Note: the PDK is modified. The flow below ran on ASAP7 with modified .lib files, in which the cells' delays, pin capacitances and power were randomly rescaled. The results are therefore not those of the original ASAP7. The other PDK files (.lef, .gds, wire RC) are unchanged.

[src/rtl/execute_memory_pipeline_reg.sv]
// EX->MEM pipeline register for the 5-stage RV32 core: valid/ready handshake,
// synchronous flush, optional two-entry skid buffer and a saturating back-pressure counter.
module execute_memory_pipeline_reg #(
    parameter int DATA_WIDTH = 32,
    parameter int ADDR_WIDTH = 5,
    parameter int SKID       = 1,
    parameter int CNT_WIDTH  = 16
) (
    input  logic                  clk,
    input  logic                  rst,
    input  logic                  valid_i,
    output logic                  ready_o,
    input  logic                  flush_i,
    input  logic                  RegWrite_i,
    input  logic [1:0]            ResultsSrc_i,
    input  logic                  MemWrite_i,
    input  logic [DATA_WIDTH-1:0] ALUResult_i,
    input  logic [DATA_WIDTH-1:0] WriteData_i,
    input  logic [ADDR_WIDTH-1:0] Rd_i,
    input  logic [DATA_WIDTH-1:0] PCPlus4_i,
    output logic                  valid_o,
    input  logic                  ready_i,
    output logic                  RegWrite_o,
    output logic [1:0]            ResultsSrc_o,
    output logic                  MemWrite_o,
    output logic [DATA_WIDTH-1:0] ALUResult_o,
    output logic [DATA_WIDTH-1:0] WriteData_o,
    output logic [ADDR_WIDTH-1:0] Rd_o,
    output logic [DATA_WIDTH-1:0] PCPlus4_o,
    output logic [CNT_WIDTH-1:0]  stall_cnt_o
);
    localparam int PW = 4 + 3*DATA_WIDTH + ADDR_WIDTH;

    logic [PW-1:0]        beat_in;
    logic [PW-1:0]        main_q, main_d;
    logic                 main_vld;
    logic                 ready;
    logic                 in_fire, out_fire;
    logic [CNT_WIDTH-1:0] stall_q, stall_d;

    logic                  head_rw, head_mw;
    logic [1:0]            head_rs;
    logic [DATA_WIDTH-1:0] head_alu, head_wd, head_pc;
    logic [ADDR_WIDTH-1:0] head_rd;

    assign beat_in  = {RegWrite_i, ResultsSrc_i, MemWrite_i, ALUResult_i,
                       WriteData_i, Rd_i, PCPlus4_i};
    assign in_fire  = valid_i & ready;
    assign out_fire = main_vld & ready_i;

    generate
        if (SKID != 0) begin : g_skid
            typedef enum logic [1:0] {EMPTY, ONE, TWO} state_t;
            state_t        state_q, state_d;
            logic [PW-1:0] skid_q, skid_d;
            logic          ready_q;

            always_ff @(posedge clk or posedge rst) begin
                if (rst) begin
                    state_q <= EMPTY;
                    ready_q <= 1'b1;
                    main_q  <= '0;
                    skid_q  <= '0;
                end else begin
                    state_q <= state_d;
                    ready_q <= (state_d != TWO);
                    main_q  <= main_d;
                    skid_q  <= skid_d;
                end
            end

            // Flush wins over every handshake; the flushed beat is accepted but never stored.
            always_comb begin
                state_d = state_q;
                main_d  = main_q;
                skid_d  = skid_q;
                if (flush_i) begin
                    state_d = EMPTY;
                end else begin
                    case (state_q)
                        EMPTY: begin
                            if (in_fire) begin
                                state_d = ONE;
                                main_d  = beat_in;
                            end
                        end
                        ONE: begin
                            if (in_fire && out_fire) begin
                                main_d = beat_in;
                            end else if (in_fire) begin
                                state_d = TWO;
                                skid_d  = beat_in;
                            end else if (out_fire) begin
                                state_d = EMPTY;
                            end
                        end
                        TWO: begin
                            if (out_fire) begin
                                state_d = ONE;
                                main_d  = skid_q;
                            end
                        end
                        default: state_d = EMPTY;
                    endcase
                end
            end

            assign main_vld = (state_q != EMPTY);
            assign ready    = ready_q;

            a_two_not_ready: assert property (@(posedge clk) disable iff (rst)
                (state_q == TWO) |-> !ready_o);
        end else begin : g_single
            logic vld_q, vld_d;

            always_ff @(posedge clk or posedge rst) begin
                if (rst) begin
                    vld_q  <= 1'b0;
                    main_q <= '0;
                end else begin
                    vld_q  <= vld_d;
                    main_q <= main_d;
                end
            end

            always_comb begin
                vld_d  = vld_q;
                main_d = main_q;
                if (flush_i) begin
                    vld_d = 1'b0;
                end else if (in_fire) begin
                    vld_d  = 1'b1;
                    main_d = beat_in;
                end else if (out_fire) begin
                    vld_d = 1'b0;
                end
            end

            assign main_vld = vld_q;
            assign ready    = ready_i | ~vld_q;
        end
    endgenerate

    always_comb begin
        stall_d = stall_q;
        if (main_vld && !ready_i && !flush_i && (stall_q != {CNT_WIDTH{1'b1}})) begin
            stall_d = stall_q + {{(CNT_WIDTH-1){1'b0}}, 1'b1};
        end
    end

    always_ff @(posedge clk or posedge rst) begin
        if (rst) begin
            stall_q <= '0;
        end else begin
            stall_q <= stall_d;
        end
    end

    assign {head_rw, head_rs, head_mw, head_alu, head_wd, head_rd, head_pc} = main_q;

    // Write enables are qualified so a bubble can never commit to the RF or memory.
    assign ready_o      = ready;
    assign valid_o      = main_vld;
    assign RegWrite_o   = head_rw & main_vld;
    assign MemWrite_o   = head_mw & main_vld;
    assign ResultsSrc_o = head_rs;
    assign ALUResult_o  = head_alu;
    assign WriteData_o  = head_wd;
    assign Rd_o         = head_rd;
    assign PCPlus4_o    = head_pc;
    assign stall_cnt_o  = stall_q;

    a_hold_stable: assert property (@(posedge clk) disable iff (rst)
        (valid_o && !ready_i && !flush_i) |=> (valid_o && $stable(main_q)));
endmodule

[config.mk]
export PLATFORM = asap7
export DESIGN_NAME = execute_memory_pipeline_reg
export DESIGN_NICKNAME = d
export VERILOG_FILES = /design/src/rtl/execute_memory_pipeline_reg.sv
export SDC_FILE = /design/constraint.sdc
export NUM_CORES = 1
export LEC_CHECK = 0
export ABC_CLOCK_PERIOD_IN_PS = 2010
export BUFFER_PORTS_ARGS = -buffer_cell BUFx2_ASAP7_75t_R
export CORE_ASPECT_RATIO = 0.6
export CORE_MARGIN = 0.5
export CORE_UTILIZATION = 57
export CORNER = WC
export DETAILED_ROUTE_END_ITERATION = 10
export PLACE_DENSITY = 0.82
export SYNTH_ARGS = -nofsm -noshare
export SYNTH_HDL_FRONTEND = slang
export SYNTH_SLANG_ARGS = --single-unit
export WC_NLDM_LIB_FILES = /design/modified/asap7sc7p5t_AO_RVT_SS_nldm_211120.lib /design/modified/asap7sc7p5t_INVBUF_RVT_SS_nldm_220122.lib /design/modified/asap7sc7p5t_OA_RVT_SS_nldm_211120.lib /design/modified/asap7sc7p5t_SIMPLE_RVT_SS_nldm_211120.lib /design/modified/asap7sc7p5t_SEQ_RVT_SS_nldm_220123.lib
[constraint.sdc]
# times in ps, capacitances in fF
create_clock -name clk -period 2010 [get_ports clk]
set_input_delay 100.5 -clock clk [delete_from_list [all_inputs] [get_ports clk]]
set_output_delay 100.5 -clock clk [all_outputs]
set_load 2 [all_outputs]
[asap7_excerpts/config.mk]
# From asap7/config.mk (excerpt)
# A value set with ?= is a default, which the design's own settings replace.
export DONT_USE_CELLS          = *x1p*_ASAP7* *xp*_ASAP7*
export DONT_USE_CELLS          += SDF* ICG*
export IO_PLACER_H             ?= M4
export IO_PLACER_V             ?= M5
export PLACE_DENSITY ?= 0.60
export MIN_ROUTING_LAYER       ?= M2
export MIN_CLK_ROUTING_LAYER   ?= M4
export MAX_ROUTING_LAYER       ?= M7
[asap7_excerpts/tech.lef]
# From asap7/lef/asap7_tech_1x_201209.lef (excerpt)
LAYER M1
  TYPE ROUTING ;
  DIRECTION VERTICAL ;
  PITCH 0.036 ;
  WIDTH 0.018 ;
END M1
LAYER M2
  TYPE ROUTING ;
  DIRECTION HORIZONTAL ;
  WIDTH 0.018 ;
  PITCH 0.045 0.036 ;
END M2
LAYER M3
  TYPE ROUTING ;
  DIRECTION VERTICAL ;
  PITCH 0.036 ;
  WIDTH 0.018 ;
END M3
LAYER M4
  TYPE ROUTING ;
  DIRECTION HORIZONTAL ;
  PITCH 0.048 ;
  WIDTH 0.024 ;
END M4
LAYER M5
  TYPE ROUTING ;
  DIRECTION VERTICAL ;
  PITCH 0.048 ;
  WIDTH 0.024 ;
END M5
LAYER M6
  TYPE ROUTING ;
  DIRECTION HORIZONTAL ;
  PITCH 0.064 ;
  WIDTH 0.032 ;
END M6
LAYER M7
  TYPE ROUTING ;
  DIRECTION VERTICAL ;
  PITCH 0.064 ;
  WIDTH 0.032 ;
  TYPE ROUTING ;
  DIRECTION VERTICAL ;
END M7
# From asap7/lef/asap7sc7p5t_28_R_1x_220121a.lef (excerpt)
SITE asap7sc7p5t
  CLASS CORE ;
  SIZE 0.054 BY 0.270 ;
END asap7sc7p5t
[asap7_excerpts/setRC.tcl]
# From asap7/setRC.tcl (excerpt)
# Resistance in kohm and capacitance in fF, per um of wire. Final timing uses extracted values instead.
set_layer_rc -layer M2 -resistance 4.62311E-02 -capacitance 1.84542E-01
set_layer_rc -layer M3 -resistance 3.63251E-02 -capacitance 1.53955E-01
set_layer_rc -layer M4 -resistance 2.03083E-02 -capacitance 1.89434E-01
set_layer_rc -layer M5 -resistance 1.93005E-02 -capacitance 1.71593E-01
set_layer_rc -layer M6 -resistance 1.18619E-02 -capacitance 1.76146E-01
set_layer_rc -layer M7 -resistance 1.25311E-02 -capacitance 1.47030E-01
set_wire_rc -signal -resistance 3.23151E-02 -capacitance 1.73323E-01
set_wire_rc -clock -resistance 5.13971E-02 -capacitance 1.44549E-01
[asap7_excerpts/modified/cells.lib]
/* Modified .lib (not the original ASAP7 values) */
/* An excerpt, not the whole library; the values are the modified ones that the flow read. Cells:
   for some kinds of gate, the type with the most total area after synthesis (run 1). It also covers
   part of the worst setup path after layout (run 1). Delay tables are given for some arcs of that
   path, cut to the rows and columns near its slews and loads. Where several tables fit an arc's
   edges, the slowest sets its delay; tables that set no delay on this path are left out. The other
   tables are samples, cut to their first index points. Units and nominal conditions, the same in
   each file, are given once. Other cells, attributes and tables are omitted. */
/* /design/modified/asap7sc7p5t_AO_RVT_SS_nldm_211120.lib (modified) */
library (asap7sc7p5t_AO_RVT_SS_nldm_211120) {
  delay_model : table_lookup;
  capacitive_load_unit (1,ff);
  leakage_power_unit : "1pW";
  time_unit : "1ps";
  voltage_unit : "1V";
  input_threshold_pct_fall : 50;
  input_threshold_pct_rise : 50;
  nom_voltage : 0.63;
  output_threshold_pct_fall : 50;
  output_threshold_pct_rise : 50;
  slew_lower_threshold_pct_fall : 10;
  slew_lower_threshold_pct_rise : 10;
  slew_upper_threshold_pct_fall : 90;
  slew_upper_threshold_pct_rise : 90;
  lu_table_template (delay_template_7x7_x1) {
    variable_1 : input_net_transition;
    variable_2 : total_output_net_capacitance;
  }
  cell (AO21x1_ASAP7_75t_R) {
    area : 0.08748;
    leakage_power () {
      value : 3366.65;
    }
    pin (Y) {
      direction : output;
      function : "(A1 * A2) + (B)";
      max_capacitance : 46.08;
      timing () {
        related_pin : "A1";
        timing_sense : positive_unate;
        timing_type : combinational;
        cell_rise (delay_template_7x7_x1) {
          index_1 ("5, 10, 20");
          index_2 ("0.72, 1.44");
          values ( \
            "24.2851, 29.4528", \
            "25.5278, 30.6986", \
            "27.9315, 33.0685" \
          );
        }
      }
    }
    pin (A1) {
      direction : input;
      capacitance : 0.509361;
      rise_capacitance : 0.509361;
      fall_capacitance : 0.501989;
    }
    pin (A2) {
      direction : input;
      capacitance : 0.522969;
      rise_capacitance : 0.522734;
      fall_capacitance : 0.522969;
    }
    pin (B) {
      direction : input;
      capacitance : 0.52385;
      rise_capacitance : 0.520088;
      fall_capacitance : 0.52385;
    }
  }
}
/* /design/modified/asap7sc7p5t_INVBUF_RVT_SS_nldm_220122.lib (modified) */
library (asap7sc7p5t_INVBUF_RVT_SS_nldm_211120) {
  lu_table_template (delay_template_7x7_x1) {
    variable_1 : input_net_transition;
    variable_2 : total_output_net_capacitance;
  }
  cell (BUFx10_ASAP7_75t_R) {
    area : 0.20412;
    pin (Y) {
      direction : output;
      function : "A";
      max_capacitance : 368.64;
      timing () {
        related_pin : "A";
        timing_sense : positive_unate;
        timing_type : combinational;
        cell_fall (delay_template_7x7_x1) {
          index_1 ("40, 80, 160");
          index_2 ("5.76, 11.52, 23.04");
          values ( \
            "50.6185, 55.6046, 63.8537", \
            "64.9134, 70.0969, 78.4115", \
            "84.4282, 90.1532, 99.0814" \
          );
        }
      }
    }
    pin (A) {
      direction : input;
      capacitance : 1.20221;
      rise_capacitance : 1.20221;
      fall_capacitance : 1.20197;
    }
  }
  cell (BUFx2_ASAP7_75t_R) {
    area : 0.0729;
    leakage_power () {
      value : 3338.04;
    }
    pin (Y) {
      direction : output;
      function : "A";
      max_capacitance : 92.16;
    }
    pin (A) {
      direction : input;
      capacitance : 0.541955;
      rise_capacitance : 0.541955;
      fall_capacitance : 0.541821;
    }
  }
  cell (INVx1_ASAP7_75t_R) {
    area : 0.04374;
    leakage_power () {
      value : 1166.81;
    }
    pin (Y) {
      direction : output;
      function : "!A";
      max_capacitance : 46.08;
    }
    pin (A) {
      direction : input;
      capacitance : 0.804485;
      rise_capacitance : 0.804485;
      fall_capacitance : 0.803576;
    }
  }
  cell (INVx2_ASAP7_75t_R) {
    area : 0.05832;
    pin (Y) {
      direction : output;
      function : "!A";
      max_capacitance : 92.16;
      timing () {
        related_pin : "A";
        timing_sense : negative_unate;
        timing_type : combinational;
        cell_fall (delay_template_7x7_x1) {
          index_1 ("80, 160");
          index_2 ("1.44, 2.88, 5.76");
          values ( \
            "26.9879, 36.5402, 50.6686", \
            "36.318, 49.477, 69.3403" \
          );
        }
      }
    }
    pin (A) {
      direction : input;
      capacitance : 1.54201;
      rise_capacitance : 1.54201;
      fall_capacitance : 1.53963;
    }
  }
}
/* /design/modified/asap7sc7p5t_OA_RVT_SS_nldm_211120.lib (modified) */
library (asap7sc7p5t_OA_RVT_SS_nldm_211120) {
  lu_table_template (delay_template_7x7_x1) {
    variable_1 : input_net_transition;
    variable_2 : total_output_net_capacitance;
  }
  power_lut_template (power_template_7x7_x1) {
    variable_1 : input_transition_time;
    variable_2 : total_output_net_capacitance;
  }
  cell (OA21x2_ASAP7_75t_R) {
    area : 0.10206;
    leakage_power () {
      value : 3768.48;
    }
    pin (Y) {
      direction : output;
      function : "(A1 * B) + (A2 * B)";
      max_capacitance : 92.16;
      timing () {
        related_pin : "B";
        timing_sense : positive_unate;
        timing_type : combinational;
        when : "(A1 * !A2)";
        cell_rise (delay_template_7x7_x1) {
          index_1 ("40, 80");
          index_2 ("1.44, 2.88, 5.76");
          values ( \
            "49.4306, 56.5528, 69.0153", \
            "59.5832, 66.913, 79.6052" \
          );
        }
      }
      internal_power () {
        related_pin : "B";
        when : "(!A1 * A2)";
        rise_power (power_template_7x7_x1) {
          index_1 ("5, 10, 20");
          index_2 ("1.44, 2.88, 5.76");
          values ( \
            "0.129395, 0.135079, 0.140375", \
            "0.127584, 0.133068, 0.138455", \
            "0.124526, 0.129493, 0.134872" \
          );
        }
      }
    }
    pin (A1) {
      direction : input;
      capacitance : 0.569436;
      rise_capacitance : 0.564247;
      fall_capacitance : 0.569436;
    }
    pin (A2) {
      direction : input;
      capacitance : 0.602646;
      rise_capacitance : 0.602646;
      fall_capacitance : 0.601781;
    }
    pin (B) {
      direction : input;
      capacitance : 0.590085;
      rise_capacitance : 0.590085;
      fall_capacitance : 0.583357;
    }
  }
}
/* /design/modified/asap7sc7p5t_SIMPLE_RVT_SS_nldm_211120.lib (modified) */
library (asap7sc7p5t_SIMPLE_RVT_SS_nldm_211120) {
  lu_table_template (delay_template_7x7_x1) {
    variable_1 : input_net_transition;
    variable_2 : total_output_net_capacitance;
  }
  power_lut_template (power_template_7x7_x1) {
    variable_1 : input_transition_time;
    variable_2 : total_output_net_capacitance;
  }
  cell (AND2x2_ASAP7_75t_R) {
    area : 0.08748;
    leakage_power () {
      value : 2642.4;
    }
    pin (Y) {
      direction : output;
      function : "(A * B)";
      max_capacitance : 92.16;
      timing () {
        related_pin : "A";
        timing_sense : positive_unate;
        timing_type : combinational;
        cell_rise (delay_template_7x7_x1) {
          index_1 ("5, 10, 20");
          index_2 ("1.44, 2.88, 5.76");
          values ( \
            "28.3316, 34.0124, 44.018", \
            "29.7593, 35.4373, 45.4499", \
            "32.3821, 38.0424, 48.0519" \
          );
        }
      }
    }
    pin (A) {
      direction : input;
      capacitance : 0.460921;
      rise_capacitance : 0.460921;
      fall_capacitance : 0.450269;
    }
    pin (B) {
      direction : input;
      capacitance : 0.5051;
      rise_capacitance : 0.504585;
      fall_capacitance : 0.5051;
    }
  }
  cell (NAND2x1_ASAP7_75t_R) {
    area : 0.08748;
    leakage_power () {
      value : 2162.19;
    }
    pin (Y) {
      direction : output;
      function : "(!A) + (!B)";
      max_capacitance : 46.08;
      timing () {
        related_pin : "B";
        timing_sense : negative_unate;
        timing_type : combinational;
        cell_rise (delay_template_7x7_x1) {
          index_1 ("40, 80, 160");
          index_2 ("0.72, 1.44, 2.88");
          values ( \
            "26.8024, 34.0897, 45.4981", \
            "35.6968, 45.6022, 61.0456", \
            "47.8754, 61.5678, 82.9786" \
          );
        }
      }
      internal_power () {
        related_pin : "B";
        rise_power (power_template_7x7_x1) {
          index_1 ("5, 10, 20");
          index_2 ("0.72, 1.44");
          values ( \
            "0.114577, 0.118161", \
            "0.109871, 0.114359", \
            "0.106217, 0.108638" \
          );
        }
      }
    }
    pin (A) {
      direction : input;
      capacitance : 1.01739;
      rise_capacitance : 1.01739;
      fall_capacitance : 0.981662;
    }
    pin (B) {
      direction : input;
      capacitance : 1.01689;
      rise_capacitance : 1.01679;
      fall_capacitance : 1.01689;
    }
  }
  cell (NOR2x1_ASAP7_75t_R) {
    area : 0.08748;
    leakage_power () {
      value : 2650.96;
    }
    pin (Y) {
      direction : output;
      function : "(!A * !B)";
      max_capacitance : 46.08;
      timing () {
        related_pin : "A";
        timing_sense : negative_unate;
        timing_type : combinational;
        cell_rise (delay_template_7x7_x1) {
          index_1 ("5, 10, 20");
          index_2 ("0.72, 1.44, 2.88");
          values ( \
            "10.4585, 13.9461, 20.8451", \
            "11.6826, 15.196, 22.1234", \
            "13.8017, 17.3413, 24.3109" \
          );
        }
      }
    }
    pin (A) {
      direction : input;
      capacitance : 0.846185;
      rise_capacitance : 0.821783;
      fall_capacitance : 0.846185;
    }
    pin (B) {
      direction : input;
      capacitance : 0.860089;
      rise_capacitance : 0.860089;
      fall_capacitance : 0.858538;
    }
  }
  cell (OR4x1_ASAP7_75t_R) {
    area : 0.10206;
    leakage_power () {
      value : 1983.26;
    }
    pin (Y) {
      direction : output;
      function : "(A) + (B) + (C) + (D)";
      max_capacitance : 46.08;
      timing () {
        related_pin : "A";
        timing_sense : positive_unate;
        timing_type : combinational;
        cell_fall (delay_template_7x7_x1) {
          index_1 ("40, 80");
          index_2 ("0.72, 1.44, 2.88");
          values ( \
            "42.9292, 47.6497, 55.2145", \
            "50.4475, 55.2834, 62.969" \
          );
        }
      }
    }
    pin (A) {
      direction : input;
      capacitance : 0.542908;
      rise_capacitance : 0.542908;
      fall_capacitance : 0.540147;
    }
    pin (B) {
      direction : input;
      capacitance : 0.499682;
      rise_capacitance : 0.493411;
      fall_capacitance : 0.499682;
    }
    pin (C) {
      direction : input;
      capacitance : 0.495736;
      rise_capacitance : 0.487988;
      fall_capacitance : 0.495736;
    }
    pin (D) {
      direction : input;
      capacitance : 0.514447;
      rise_capacitance : 0.504985;
      fall_capacitance : 0.514447;
    }
  }
  cell (TIEHIx1_ASAP7_75t_R) {
    area : 0.04374;
    leakage_power () {
      value : 1.20752;
    }
    pin (H) {
      direction : output;
      function : "1";
    }
  }
  cell (XNOR2x2_ASAP7_75t_R) {
    area : 0.16038;
    leakage_power () {
      value : 4493.55;
    }
    pin (Y) {
      direction : output;
      function : "(A * B) + (!A * !B)";
      max_capacitance : 92.16;
      timing () {
        related_pin : "A";
        timing_sense : positive_unate;
        timing_type : combinational;
        when : "B";
        cell_rise (delay_template_7x7_x1) {
          index_1 ("5, 10");
          index_2 ("1.44, 2.88, 5.76");
          values ( \
            "33.5149, 39.7001, 50.3871", \
            "34.9058, 41.0932, 51.7812" \
          );
        }
      }
    }
    pin (A) {
      direction : input;
      capacitance : 0.866103;
      rise_capacitance : 0.865322;
      fall_capacitance : 0.866103;
    }
    pin (B) {
      direction : input;
      capacitance : 0.824439;
      rise_capacitance : 0.824439;
      fall_capacitance : 0.742702;
    }
  }
}
/* /design/modified/asap7sc7p5t_SEQ_RVT_SS_nldm_220123.lib (modified) */
library (asap7sc7p5t_SEQ_RVT_SS_nldm_220123) {
  lu_table_template (delay_template_7x7) {
    variable_1 : input_net_transition;
    variable_2 : total_output_net_capacitance;
  }
  power_lut_template (passive_power_template_7x1) {
    variable_1 : input_transition_time;
  }
  cell (DFFASRHQNx1_ASAP7_75t_R) {
    area : 0.37908;
    leakage_power () {
      value : 7808.56;
    }
    pin (QN) {
      direction : output;
      function : "IQN";
      max_capacitance : 46.08;
      timing () {
        related_pin : "CLK";
        timing_sense : non_unate;
        timing_type : rising_edge;
        cell_rise (delay_template_7x7) {
          index_1 ("20, 40, 80");
          index_2 ("5.76, 11.52");
          values ( \
            "119.922, 157.163", \
            "126.572, 163.872", \
            "137.038, 174.328" \
          );
        }
      }
    }
    pin (CLK) {
      direction : input;
      capacitance : 0.494739;
      rise_capacitance : 0.494739;
      fall_capacitance : 0.494071;
      internal_power () {
        when : "(!D * !RESETN * !SETN * !QN)";
        rise_power (passive_power_template_7x1) {
          index_1 ("5, 10");
          values ( \
            "0.169814, 0.168557" \
          );
        }
      }
    }
    pin (D) {
      direction : input;
      capacitance : 0.601705;
      rise_capacitance : 0.601705;
      fall_capacitance : 0.59473;
    }
    pin (RESETN) {
      direction : input;
      capacitance : 0.802588;
      rise_capacitance : 0.802588;
      fall_capacitance : 0.799215;
    }
    pin (SETN) {
      direction : input;
      capacitance : 1.17011;
      rise_capacitance : 1.17011;
      fall_capacitance : 1.16953;
    }
    ff (IQN,IQNN) {
      clear : "!SETN";
      clocked_on : "CLK";
      next_state : "!D";
      preset : "!RESETN";
    }
  }
}
The following results are with the modified .lib, not the original.
# Yosys cells after proc, flatten, opt, wreduce, memory -nomap -nowiden

Index checks and enable logic that the tools add are counted.

Logic and storage cells: 41
Input port bits: 110
Flip-flop bits (word level): 229

Mux-type cells: 11
Reductions and logical operators: 11
$add $sub $neg: 1
Bitwise operators: 6
Equality and inequality tests: 7

Operators by type and width:

| kind                  | count |
|---|---|
| $mux 105              | 3 |
| $pmux 105 s3          | 1 |
| $add 16x1->16 const B | 1 |
| $ne 16x16->1 const B  | 1 |
| $mux 2                | 6 |
| $ne 2x2->1 const B    | 4 |
| $pmux 2 s3            | 1 |
| $reduce_and 5->1      | 1 |
| $and 1x1->1           | 4 |
| $logic_and 1x1->1     | 4 |
| $reduce_and 4->1      | 1 |
| $reduce_bool 3->1     | 1 |
| $eq 2x1->1 const B    | 1 |
| $eq 2x2->1 const B    | 1 |
| $logic_not 1->1       | 2 |
| $logic_not 2->1       | 1 |
| $not 1->1             | 2 |
| $reduce_bool 2->1     | 1 |

# Longest topological paths before layout

Gate-level depths: netlist (run 1).

Depth after elaboration: 8
Depth in mapped cells: 9

# Worst setup path before layout (run 1)

OpenSTA, ideal clock, no wires.

Kind: reg2reg
Start point: reg g_skid.state_q[1]
End point: reg g_skid.skid_q[100]
Required time: 1975.8 ps
Clock period less this slack: 419.9 ps
Setup slack: 1590.1 ps
Arrival time: 385.7 ps
Stages on the path, launching flop included: 10
Buffers on the path: 4
Cell sequence: DFFASRHQNx1 -> BUFx6f -> INVx2 -> OR4x1 -> OR2x2 -> BUFx6f -> BUFx12f -> BUFx12f -> NAND2x1 -> OA21x2

Cells in the longest elaborated chain, start to end: 5
Elaborated cells on any way between the ends: 6
Those cells by class: eq/ne: 1; bitwise: 2; reduce/logical: 3

Ends and longest elaborated chain:

| element                               | line | text |
|---|---|---|
| from (decl)                           | 54   | `state_t state_q, state_d;` |
| from (signal assigned)                | 65   | `state_q <= state_d;` |
| $reduce_bool 2->1                     | 108  | `assign main_vld = (state_q != EMPTY);` |
| $and 1x1->1                           | 49   | `assign out_fire = main_vld & ready_i;` |
| $logic_and 1x1->1                     | 88   | `if (in_fire && out_fire) begin` |
| $not 1->1 (no source line)            | -    |  |
| $reduce_and 4->1 (no source line) (*) | -    |  |
| to (signal assigned)                  | 68   | `skid_q <= skid_d;` |
| to (decl)                             | 55   | `logic [PW-1:0] skid_q, skid_d;` |

Mark *: on every way between the ends. The rest lies on a longest branch, timed or not.
A chain may end at the register's enable or synchronous reset.

# Worst setup path in the final report (run 1)

Start point: reg g_skid.state_q[1]
End point: reg g_skid.skid_q[90]

The elaborated chain is that of the path after synthesis.

# Use of the excerpt's cells after synthesis (run 1)

Instances and area:

| cell             | count | total area (µm²) |
|---|---|---|
| DFFASRHQNx1      | 229   | 86.809 |
| OA21x2           | 210   | 21.433 |
| NAND2x1          | 216   | 18.896 |
| NOR2x1           | 109   | 9.535 |
| AO21x1           | 106   | 9.273 |
| BUFx2            | 127   | 9.258 |
| INVx1            | 124   | 5.424 |
| XNOR2x2          | 11    | 1.764 |
| OR4x1            | 8     | 0.816 |
| AND2x2           | 2     | 0.175 |
| INVx2            | 1     | 0.058 |
| TIEHIx1          | 1     | 0.044 |
| other types (10) | 75    | 9.754 |
| total            | 1219  | 173.240 |

# Slew, load and delay along the final worst setup path (run 1)

With extracted wires. A load is pins plus wire; the timer also models wire resistance, so a delay can differ from the table's value at that load.

Kind: reg2reg
Launch clock arrival: 129.2 ps

Arc by arc:

| cell        | pins      | edge in and out | input wire delay (ps) | slew at the input (ps) | fanout | load (fF) | arc delay (ps) |
|---|---|---|---|---|---|---|---|
| DFFASRHQNx1 | CLK -> QN | rise -> rise    | 0.0                   | 30.0                   | 6      | 7.08      | 131.6 |
| INVx2       | A -> Y    | rise -> fall    | 0.3                   | 117.0                  | 4      | 3.70      | 47.2 |
| OR4x1       | A -> Y    | fall -> fall    | 0.3                   | 53.9                   | 2      | 1.53      | 50.7 |
| OR2x2       | B -> Y    | fall -> fall    | 0.1                   | 24.5                   | 18     | 17.16     | 59.9 |
| BUFx10      | A -> Y    | fall -> fall    | 3.2                   | 77.6                   | 8      | 9.18      | 66.5 |
| BUFx24      | A -> Y    | fall -> fall    | 2.2                   | 27.8                   | 70     | 68.35     | 59.1 |
| BUFx24      | A -> Y    | fall -> fall    | 24.1                  | 97.3                   | 52     | 49.28     | 79.5 |
| NAND2x1     | B -> Y    | fall -> rise    | 30.2                  | 106.7                  | 1      | 0.88      | 42.2 |
| OA21x2      | B -> Y    | rise -> rise    | 0.1                   | 47.6                   | 1      | 0.91      | 48.7 |

Arrival time: 775.1 ps
Required time: 2110.3 ps
Setup slack: 1335.2 ps

The following results are with the modified .lib, not the original.
==> reports/metrics.csv, run 1 <==
metric,value,unit
outcome,"complete, no violations",
hold_depth,2,
p_sw,0.101,mW
drt_wl_total,3010,um
rr_startpoint,g_skid.state_q[1]$_DFF_PP0_,
wl_m4,309,um
dr_wl_m3,1390,um
r2r_setup_slack,1335,ps
cts_sinks,229,
die_h,14.5,um
p_sw_frac,0.345,
yosys.area.top_type_share,0.501,
max-vdd-ir-drop,0.641,mV
m2_length,1140,um
place_congestion,0.550,
fin_crit_sh,0.336,
p_leak,3370,nW
hp-start,WriteData_i[22],
maxSlewViolCount,0,
min_path_type,in2reg,
grt_max_degree,129,
busiest_layer,M2,
skew,11.1,ps
nNetsFinal,1643,
use_m4,0.0303,
grt_pass1_vias,10200,
comb_power_share,0.298,
worstPathMaxFanout,70,
drc,0,
grtUsagem2,0.267,
drive_gt1_frac,0.324,
cts_made_buffers,13,
portBuffers,232,
ant_nets,0,
vias_per_cell,6.74,
cp_data_required_time,2110,ps
fmax,1.48,GHz
grt_usage,0.107,
wire_per_inst,1.84,um
crit_type,reg2reg,
die_w,23.5,um
cts_setup_buffers,0,
slew_headroom,0.0489,
first_pass_iters,5,
hold_viol,0,
post_dp_cell_area,188,sq um
critPathLaunchType,flop,
n_antenna_cell,0,
io_pins,233,
clockBufferDepth,3,
rsz0062_at_grt,false,
syn_area,173,sq um
clkPwrFrac,0.262,
h-tree-depth,1,
cts_tree,built,
power.internal,0.188,mW
seqPwrFrac,0.441,
syn_inst,1219,
r2r-end,g_skid.skid_q[90]$_DFFE_PP0P_,
min_period,675,ps
final-setup-viol-count,0,
root_buffer,BUFx8,
synth_warnings,1,
avgSynthCellArea,0.142,sq um
initial_core_util,0.583,
maxCapViolations,0,
synth_cell_types,22,
dr_total_vias,11000,
worst_pin_slew,304,ps
fill_cells,1579,
grt_pass1_wl,4860,um
area_growth,11.9,%
die_area,341,sq um
synth-seq-cells,229,
p_per_area,1510,nW/um^2
fin_hold_ws,10.9,ps
yosysSeqAreaShare,0.501,
reg2reg_depth,8,
clock_latency,134,ps
clk_pin_slew,35,ps
grtUsagem3,0.198,
fin_area,194,sq um
drt_iter0_markers,329,
finalSetupTns,0,ps
yosys-top-cells-area,"DFFASRHQNx1 50%, OA21x2 12%, NAND2x1 11%, NOR2x1 5.5%, AO21x1 5.4%",
hold_end,g_skid.skid_q[59]$_DFFE_PP0P_,
coreArea,297,sq um
total_power,0.292,mW
worst_setup_path_end_kind,flop,
grt-ovfl-total,0,
rows,49,
cp.arrival,775,ps
yosysTopAreaCell,DFFASRHQNx1,
hpwl,2060,um
==> layout by cell type, fill, tap and decap left out, drive strengths merged <==
cell and count:
AOI21 9, TIEHI 229, DFFASRHQN 229, OR3 4, NAND3 1, NAND2 216
INV 129, AND2 2, BUF 264, XNOR2 11, OA21 210, OAI21 3
OR4 8, AND3 2, OR5 3, OR2 4, AO21 106, NOR2 109
==> metal layers <==
metal	up-vias	part of all wire
M7	-	0
M6	0	0
M5	0	0.058
M4	178	0.10
M3	690	0.46
M2	6050	0.38
M1	4118	-
==> how the worst max path moves through the flow <==
stage                                start                             to  slack, ps  depth (start not counted)
2_1_floorplan                          rst              ready_o$_DFF_PP1_         77                          1
3_3_place_gp   g_skid.state_q[1]$_DFF_PP0_         main_q[43]$_DFFE_PP0P_       1346                          6
3_5_place_dp   g_skid.state_q[1]$_DFF_PP0_         main_q[43]$_DFFE_PP0P_       1335                          6
4_1_cts        g_skid.state_q[1]$_DFF_PP0_         main_q[61]$_DFFE_PP0P_       1326                          6
5_1_grt        g_skid.state_q[1]$_DFF_PP0_  g_skid.skid_q[90]$_DFFE_PP0P_       1313                          8
6_report       g_skid.state_q[1]$_DFF_PP0_  g_skid.skid_q[90]$_DFFE_PP0P_       1335                          8
==> flip-flops by register name, indices dropped and copies added (netlist names) <==
signal and cells:
stall_cnt_o 16, g_skid.skid_q 105, ready_o 1, main_q 105
g_skid.state_q 2
==> cells by family (layout without fill, tap and decap cells) <==
family                 after synthesis  after routing  share of synthesized area
other                                1            229                   0.000252
flip-flops                         229            229                      0.501
buffers and inverters              301            393                      0.125
AO/OA/AOI/OAI                      328            328                      0.185
XOR/XNOR                            11             11                     0.0102
AND/OR/NAND/NOR                    349            349                      0.178
==> repair_timing <==
item                                   CTS  global route
gates resized for setup                  0             0
hold buffers                             1             0
endpoints found under the hold margin    1             0
==> power by group through the flow <==
stage	clock network, mW	logic (mW)	registers, mW
finish	0.0765	0.0869	0.129
global route	0.0804	0.0913	0.130
CTS	0.0772	0.0869	0.129
detailed placement	0	0.0864	0.130
global placement	0	0.0853	0.130
floorplan	0	0.0776	0.130
==> cells in the mapped netlist <==
master and instances:
BUFx2 127, AND3x1 2, OA21x2 210, NAND2x1 216, TIEHIx1 1, AOI21x1 9
OR3x1 4, AO21x1 106, INVx1 124, OR4x1 8, XNOR2x2 11, NOR2x1 109
BUFx6f 13, OAI21x1 3, OR2x2 4, AND2x2 2, DFFASRHQNx1 229, OR5x1 3
BUFx12f 11, INVx2 1, BUFx3 25, NAND3x1 1
==> through the flow <==
stage | util | cells | setup WS, ps
final | 0.652 | 1637 | 1335
after global routing | 0.652 | 1637 | 1313
after global placement | 0.633 | 1613 | 1346
after CTS | 0.649 | 1635 | 1326
after detailed placement | 0.633 | 1613 | 1335
after floorplan | - | 1447 | 76.8
==> cell type report <==
cell class / instances / area, sq um / area share
inverters: 125 / 5.53 / 0.0285
clock buffers: 17 / 4.43 / 0.0229
flip-flops and latches: 229 / 86.8 / 0.448
multi-input cells: 688 / 64.7 / 0.334
clock inverters: 4 / 0.292 / 0.00150
tie cells: 229 / 10.0 / 0.0517
repair buffers: 247 / 19.2 / 0.0991
well taps: 98 / 2.86 / 0.0147
==> critical path, cell delays in order, from the launching register on <==
cell and delay [ps]:
DFFASRHQNx1 132, INVx2 47, OR4x1 51, OR2x2 60, BUFx10 66, BUFx24 59
BUFx24 79, NAND2x1 42, OA21x2 49
Note: power is estimated with default switching activity, not from simulation.
==> run 2: changes to the inputs <==
ABC_AREA = 1   (was unset)
ABC_CLOCK_PERIOD_IN_PS = 690   (was 2010)
CORE_UTILIZATION = 58   (was 57)
PLACE_DENSITY = 0.83   (was 0.82)
clock period = 690 ps   (was 2010 ps; I/O delays follow)
The following results are with the modified .lib, not the original.
==> run 2 against run 1 <==
  * The run now ends with max-slew violations unresolved
  * Power grew to 3.0 times the previous value
  * Final cell count rose by 23%
  * Core utilization up 8.8 points
  * Critical path depth stayed put
  * Global-route usage is 1.1 points higher
  * Sequential share of layout area decreased by 6.5 points
  * Non-clock buffer count grew 317
  * Synthesized cell count rose by 4.2%
  * Area after synthesis grew 4.1%
  * Die area is 2.2% higher
  * Critical endpoint is now g_skid.skid_q[42]$_DFFE_PP0P_
==> reports/metrics.csv, run 2 <==
metric,value,unit
fill_cells,1327,
first_pass_iters,4,
cpPeakStageDelay,104,ps
fin_area,227,sq um
violations,max-slew violations,
worst_setup_path_end_kind,flop,
power.internal,0.553,mW
coreArea,306,sq um
syn_inst,1270,
io_pins,233,
min_period,601,ps
grt_usage,0.118,
synth_ff_type,DFFASRHQNx1,
worst_pin_slew,341,ps
yosys-top-cells-area,"DFFASRHQNx1 48%, NOR2x1 17%, AOI21x1 14%, BUFx2 5.3%, AO21x1 5.2%",
drive_gt1_frac,0.327,
min_path_type,in2reg,
grt_max_degree,134,
rr_startpoint,g_skid.state_q[0]$_DFF_PP0_,
synth_comb_area_leader,simple AND/OR/NAND/NOR gates,
outcome,finished with violations,
slew_headroom,-0.0645,
cts_made_buffers,14,
reg2reg_depth,8,
yosysSeqAreaShare,0.481,
clock_latency,134,ps
yosysMostFrequentCell,NOR2x1,
yosys.area.top_type_share,0.481,
cts_sinks,229,
hpwl,2130,um
drt_iter0_markers,260,
yosysTopAreaCell,DFFASRHQNx1,
cp_data_required_time,788,ps
final_common_cell,BUFx2,
max-vdd-ir-drop,1.82,mV
cts_setup_buffers,0,
r2r-end,g_skid.skid_q[42]$_DFFE_PP0P_,
grt_pass1_vias,11600,
ctsResizeCount,0,
maxCapViolations,0,
worstPathMaxFanout,74,
root_buffer,BUFx8,
dpl.cell_count,1665,
place_congestion,0.563,
grt-ovfl-total,0,
synth_compound_area_frac,0.197,
cts_hold_buf,322,
hp-start,valid_i,
layout.cells.non_filler,2011,
nNetsFinal,2014,
r2r_setup_slack,89,ps
yosys.area_share.simple,0.201,
p_per_area,3830,nW/um^2
die_h,14.7,um
synth_xor_area_frac,0.00267,
hold_viol,0,
maxSlewViolCount,41,
clk_pin_slew,27,ps
rows,50,
p_sw,0.311,mW
die_w,23.8,um
p_leak,4190,nW
clkPwrFrac,0.281,
drt_wl_total,3380,um
portBuffers,232,
synth_cell_types,23,
ys_async_sr_fraction,1.00,
final_util,0.740,
initial_core_util,0.589,
avgSynthCellArea,0.142,sq um
dr_total_vias,12700,
seqPwrFrac,0.416,
clockBufferDepth,3,
h-tree-depth,1,
synth-adder-area-share,0.000728,
final-setup-viol-count,0,
post_dp_cell_area,197,sq um
syn_area,180,sq um
die_area,348,sq um
synth_warnings,1,
fin_crit_sh,0.871,
hold_end,g_skid.state_q[0]$_DFF_PP0_,
crit_chain,"INVx2, NOR2x2, OA21x2, NAND2x2, BUFx24, NOR2x1, BUFx2, AOI21x1",
wire_per_inst,1.68,um
slowest_stage,DFFASRHQNx1,
finalSetupTns,0,ps
n_antenna_cell,0,
fmax,1.66,GHz
comb_power_share,0.303,
synth_common_cells,"346 x NOR2x1, 229 x DFFASRHQNx1, 222 x AOI21x1, 131 x INVx1, 130 x BUFx2",
final_cell_mix,"556 x BUFx2, 346 x NOR2x1, 229 x DFFASRHQNx1, 229 x TIEHIx1, 222 x AOI21x1",
area_growth,25.7,%
critPathLaunchType,flop,
crit_type,reg2reg,
p_sw_frac,0.358,
grt_pass1_wl,5490,um
cp.arrival,699,ps
skew,11.2,ps
ant_nets,0,
synth-seq-cells,229,
hold_depth,5,
cts_tree,built,
vias_per_cell,6.30,
fin_hold_ws,4.19,ps
drc,0,
rsz0062_at_grt,false,
==> run 2: changes by cell type in the layout (fill, tap and decap cells not counted), moves of 208 or more <==
cell and change:
NAND2x1 -210, OA21x2 -208, NOR2x1 +237, AOI21x1 +213, BUFx2 +318
==> run 2: cell type report <==
cell class / count / area, sq um / area share
Clock buffer: 20 / 5.23 / 0.0231
Clock inverter: 3 / 0.481 / 0.00212
Inverter: 135 / 6.11 / 0.0270
Multi-Input combinational cell: 731 / 72.2 / 0.319
Sequential cell: 229 / 86.8 / 0.383
Tap cell: 100 / 2.92 / 0.0129
Tie cell: 229 / 10.0 / 0.0442
Timing Repair Buffer: 564 / 42.9 / 0.189
==> run 2: critical path, delay by kind of cell, from the launching register on <==
family / cells / cell delay, ps
AOI/OAI and AO/OA: 2 / 73
buffers and inverters: 3 / 183
DFF: 1 / 104
and+or+nand+nor: 3 / 154
==> run 2: power by group through the flow <==
stage / sequential (mW) / clock, mW / combinational [mW]
final: 0.361 / 0.244 / 0.263
after detailed placement: 0.366 / 0 / 0.240
after global placement: 0.364 / 0 / 0.237
after floorplan: 0.361 / 0 / 0.207
after CTS: 0.361 / 0.246 / 0.261
after global routing: 0.365 / 0.255 / 0.277
==> run 2: how the worst max path moves through the flow <==
stage / from / to / slack, ps / depth (start not counted)
2_1_floorplan: rst / ready_o$_DFF_PP1_ / 40 / 1
3_3_place_gp: g_skid.state_q[0]$_DFF_PP0_ / g_skid.skid_q[13]$_DFFE_PP0P_ / 161 / 7
3_5_place_dp: g_skid.state_q[1]$_DFF_PP0_ / g_skid.skid_q[90]$_DFFE_PP0P_ / 152 / 7
4_1_cts: g_skid.state_q[1]$_DFF_PP0_ / g_skid.skid_q[90]$_DFFE_PP0P_ / 113 / 8
5_1_grt: g_skid.state_q[1]$_DFF_PP0_ / g_skid.skid_q[42]$_DFFE_PP0P_ / 69 / 8
6_report: g_skid.state_q[0]$_DFF_PP0_ / g_skid.skid_q[42]$_DFFE_PP0P_ / 89 / 8
==> run 2: routing by layer <==
layer	wire length, um	vias to the layer above	global-route usage
M6	0	0	0
M4	374	183	0.0288
M7	0	-	0
M3	1680	818	0.244
M2	1180	6780	0.280
M1	-	4895	-
M5	143	0	0.0263
==> run 2: cells by family (layout without fill, tap and decap cells) <==
logic type | Yosys count | after routing
xor gates and xnor gates | 3 | 3
AOI/OAI and AO/OA | 331 | 331
buffers and inverters | 309 | 722
and+or+nand+nor | 396 | 396
adders and majority gates | 1 | 1
DFF | 229 | 229
other | 1 | 229
==> run 2: metrics by stage <==
stage | worst slack, ps | power, mW
floorplan | 40.4 | 0.568
global placement | 161 | 0.601
detailed placement | 152 | 0.606
CTS | 113 | 0.868
global route | 69.4 | 0.898
finish | 88.8 | 0.868
==> run 3: changes to the inputs <==
BUFFER_PORTS_ARGS = -buffer_cell BUFx4_ASAP7_75t_R   (was -buffer_cell BUFx2_ASAP7_75t_R)
The following results are with the modified .lib, not the original.
==> run 3 against run 2 <==
  * The flow still finishes with violations (max-slew violations)
  * Sequential share of layout area fell by 0.26 points
  * Largest cell class unchanged
  * Global-route usage fell by 0.073 points
  * Worst hold slack got worse by 2.9 ps
  * Final cell count fell by 2.9%
  * Cell area rose by 0.68%
  * Routed wire length fell by 0.39%
  * Flip-flop and latch count did not move
  * First-iteration DRC count fell by 5.8%
  * Largest power group unchanged
  * Non-clock buffer count fell by 58
==> reports/metrics.csv, run 3 (synthesis gave the netlist of run 2 again) <==
metric,value,unit
io_pins,233,
total_power,0.882,mW
drc,0,
min_path_type,in2reg,
ant_nets,0,
dr_total_vias,12400,
seqPwrFrac,0.409,
h-tree-depth,1,
grt-ovfl-total,0,
p_sw_frac,0.355,
worstPathMaxFanout,188,
area_growth,26.5,%
grt_pass1_vias,11600,
clock_latency,134,ps
crit_chain,"INVx2, NOR2x2, OA21x2, NAND2x2, BUFx24, NOR2x1, BUFx2, AOI21x1",
dr_wl_m3,1670,um
cts_setup_buffers,0,
rr_startpoint,g_skid.state_q[0]$_DFF_PP0_,
drive_gt1_frac,0.305,
n_antenna_cell,0,
fin_crit_sh,0.865,
p_leak,4190,nW
min_period,597,ps
fin_area,228,sq um
final_cell_mix,"346 x NOR2x1, 267 x BUFx2, 232 x BUFx4",
hold_depth,5,
comb_power_share,0.326,
violations,max-slew violations,
final_common_cell,NOR2x1,
cp_data_required_time,781,ps
root_buffer,BUFx8,
fin_hold_ws,1.33,ps
skew,12.4,ps
vias_per_cell,6.35,
hold_end,g_skid.skid_q[2]$_DFFE_PP0P_,
final-setup-viol-count,0,
cp.arrival,687,ps
clockBufferDepth,3,
die_w,23.8,um
finalSetupTns,0,ps
r2r_setup_slack,93,ps
cts_tree,built,
cts_sinks,229,
die_h,14.7,um
hold_viol,0,
cpPeakStageDelay,106,ps
slowest_stage,DFFASRHQNx1,
place_congestion,0.553,
nNetsFinal,1956,
fmax,1.68,GHz
m2_length,1190,um
max-vdd-ir-drop,1.79,mV
rows,50,
maxCapViolations,0,
power.internal,0.565,mW
post_dp_cell_area,204,sq um
hpwl,2140,um
crit_type,reg2reg,
hp-start,PCPlus4_i[2],
wl_m4,347,um
worst_pin_slew,399,ps
grt_usage,0.117,
clk_pin_slew,30,ps
drt_wl_total,3360,um
critPathLaunchType,flop,
coreArea,306,sq um
grt_pass1_wl,5450,um
final_util,0.745,
cts_made_buffers,14,
p_sw,0.313,mW
r2r-end,g_skid.skid_q[27]$_DFFE_PP0P_,
slew_headroom,-0.248,
worst_setup_path_end_kind,flop,
reg2reg_depth,8,
first_pass_iters,4,
clkPwrFrac,0.265,
grt_max_degree,189,
portBuffers,232,
outcome,finished with violations,
maxSlewViolCount,133,
die_area,348,sq um
drt_iter0_markers,245,
p_per_area,3860,nW/um^2
rsz0062_at_grt,false,
wire_per_inst,1.72,um
initial_core_util,0.589,
-- run 3: changes by cell type in the layout (fill, tap and decap cells not counted), sizes merged --
cell  before  now
INV      137  139
BUF      584  524
-- run 3: critical path: cells and delay by family, from the launching register on --
kind,cells,cell delay (ps)
simple gates,3,98
compound gates,2,73
buf+inv,3,158
flops,1,106
-- run 3: routing by layer --
metal | vias to the layer above | track usage | part of all wire
M1 | 4779 | - | -
M2 | 6634 | 0.281 | 0.35
M3 | 800 | 0.240 | 0.50
M4 | 181 | 0.0259 | 0.10
M5 | 0 | 0.0287 | 0.046
M6 | 0 | 0 | 0
M7 | - | 0 | 0
-- run 3: worst max-delay path by stage --
stage                           startpoint                            end  slack [ps]  cells after the start
2_1_floorplan                          rst              ready_o$_DFF_PP1_          40                      1
3_3_place_gp   g_skid.state_q[1]$_DFF_PP0_    stall_cnt_o[12]$_DFFE_PP0P_         173                      7
3_5_place_dp   g_skid.state_q[0]$_DFF_PP0_     stall_cnt_o[6]$_DFFE_PP0P_         166                      7
4_1_cts        g_skid.state_q[1]$_DFF_PP0_     stall_cnt_o[6]$_DFFE_PP0P_         151                      7
5_1_grt        g_skid.state_q[1]$_DFF_PP0_  g_skid.skid_q[59]$_DFFE_PP0P_         102                      8
6_report       g_skid.state_q[0]$_DFF_PP0_  g_skid.skid_q[27]$_DFFE_PP0P_          93                      8
-- run 3: cell type report --
class	instances	area (sq um)
tie cells	229	10.0
repair buffers	506	44.8
flip-flops and latches	229	86.8
well taps	100	2.92
clock inverters	5	0.627
clock buffers	18	4.68
multi-input cells	731	72.2
inverters	135	6.11
fillers	1400	78.0
-- run 3: repair_timing --
action	4_1_cts	5_1_grt
hold buffers	245	20
endpoints found under the hold margin	324	27
resized for setup	0	0
-- run 3: power groups by stage --
stage,combinational [mW],clock [mW],sequential (mW)
finish,0.288,0.234,0.360
global route,0.302,0.245,0.364
CTS,0.285,0.237,0.360
detailed placement,0.266,0,0.365
global placement,0.263,0,0.363
floorplan,0.207,0,0.361
-- run 3: stage by stage --
stage | setup WS [ps] | std cells
after floorplan | 40.4 | 1498
final | 93.5 | 1953
after global placement | 173 | 1665
after global routing | 102 | 1953
after CTS | 151 | 1933
after detailed placement | 166 | 1665
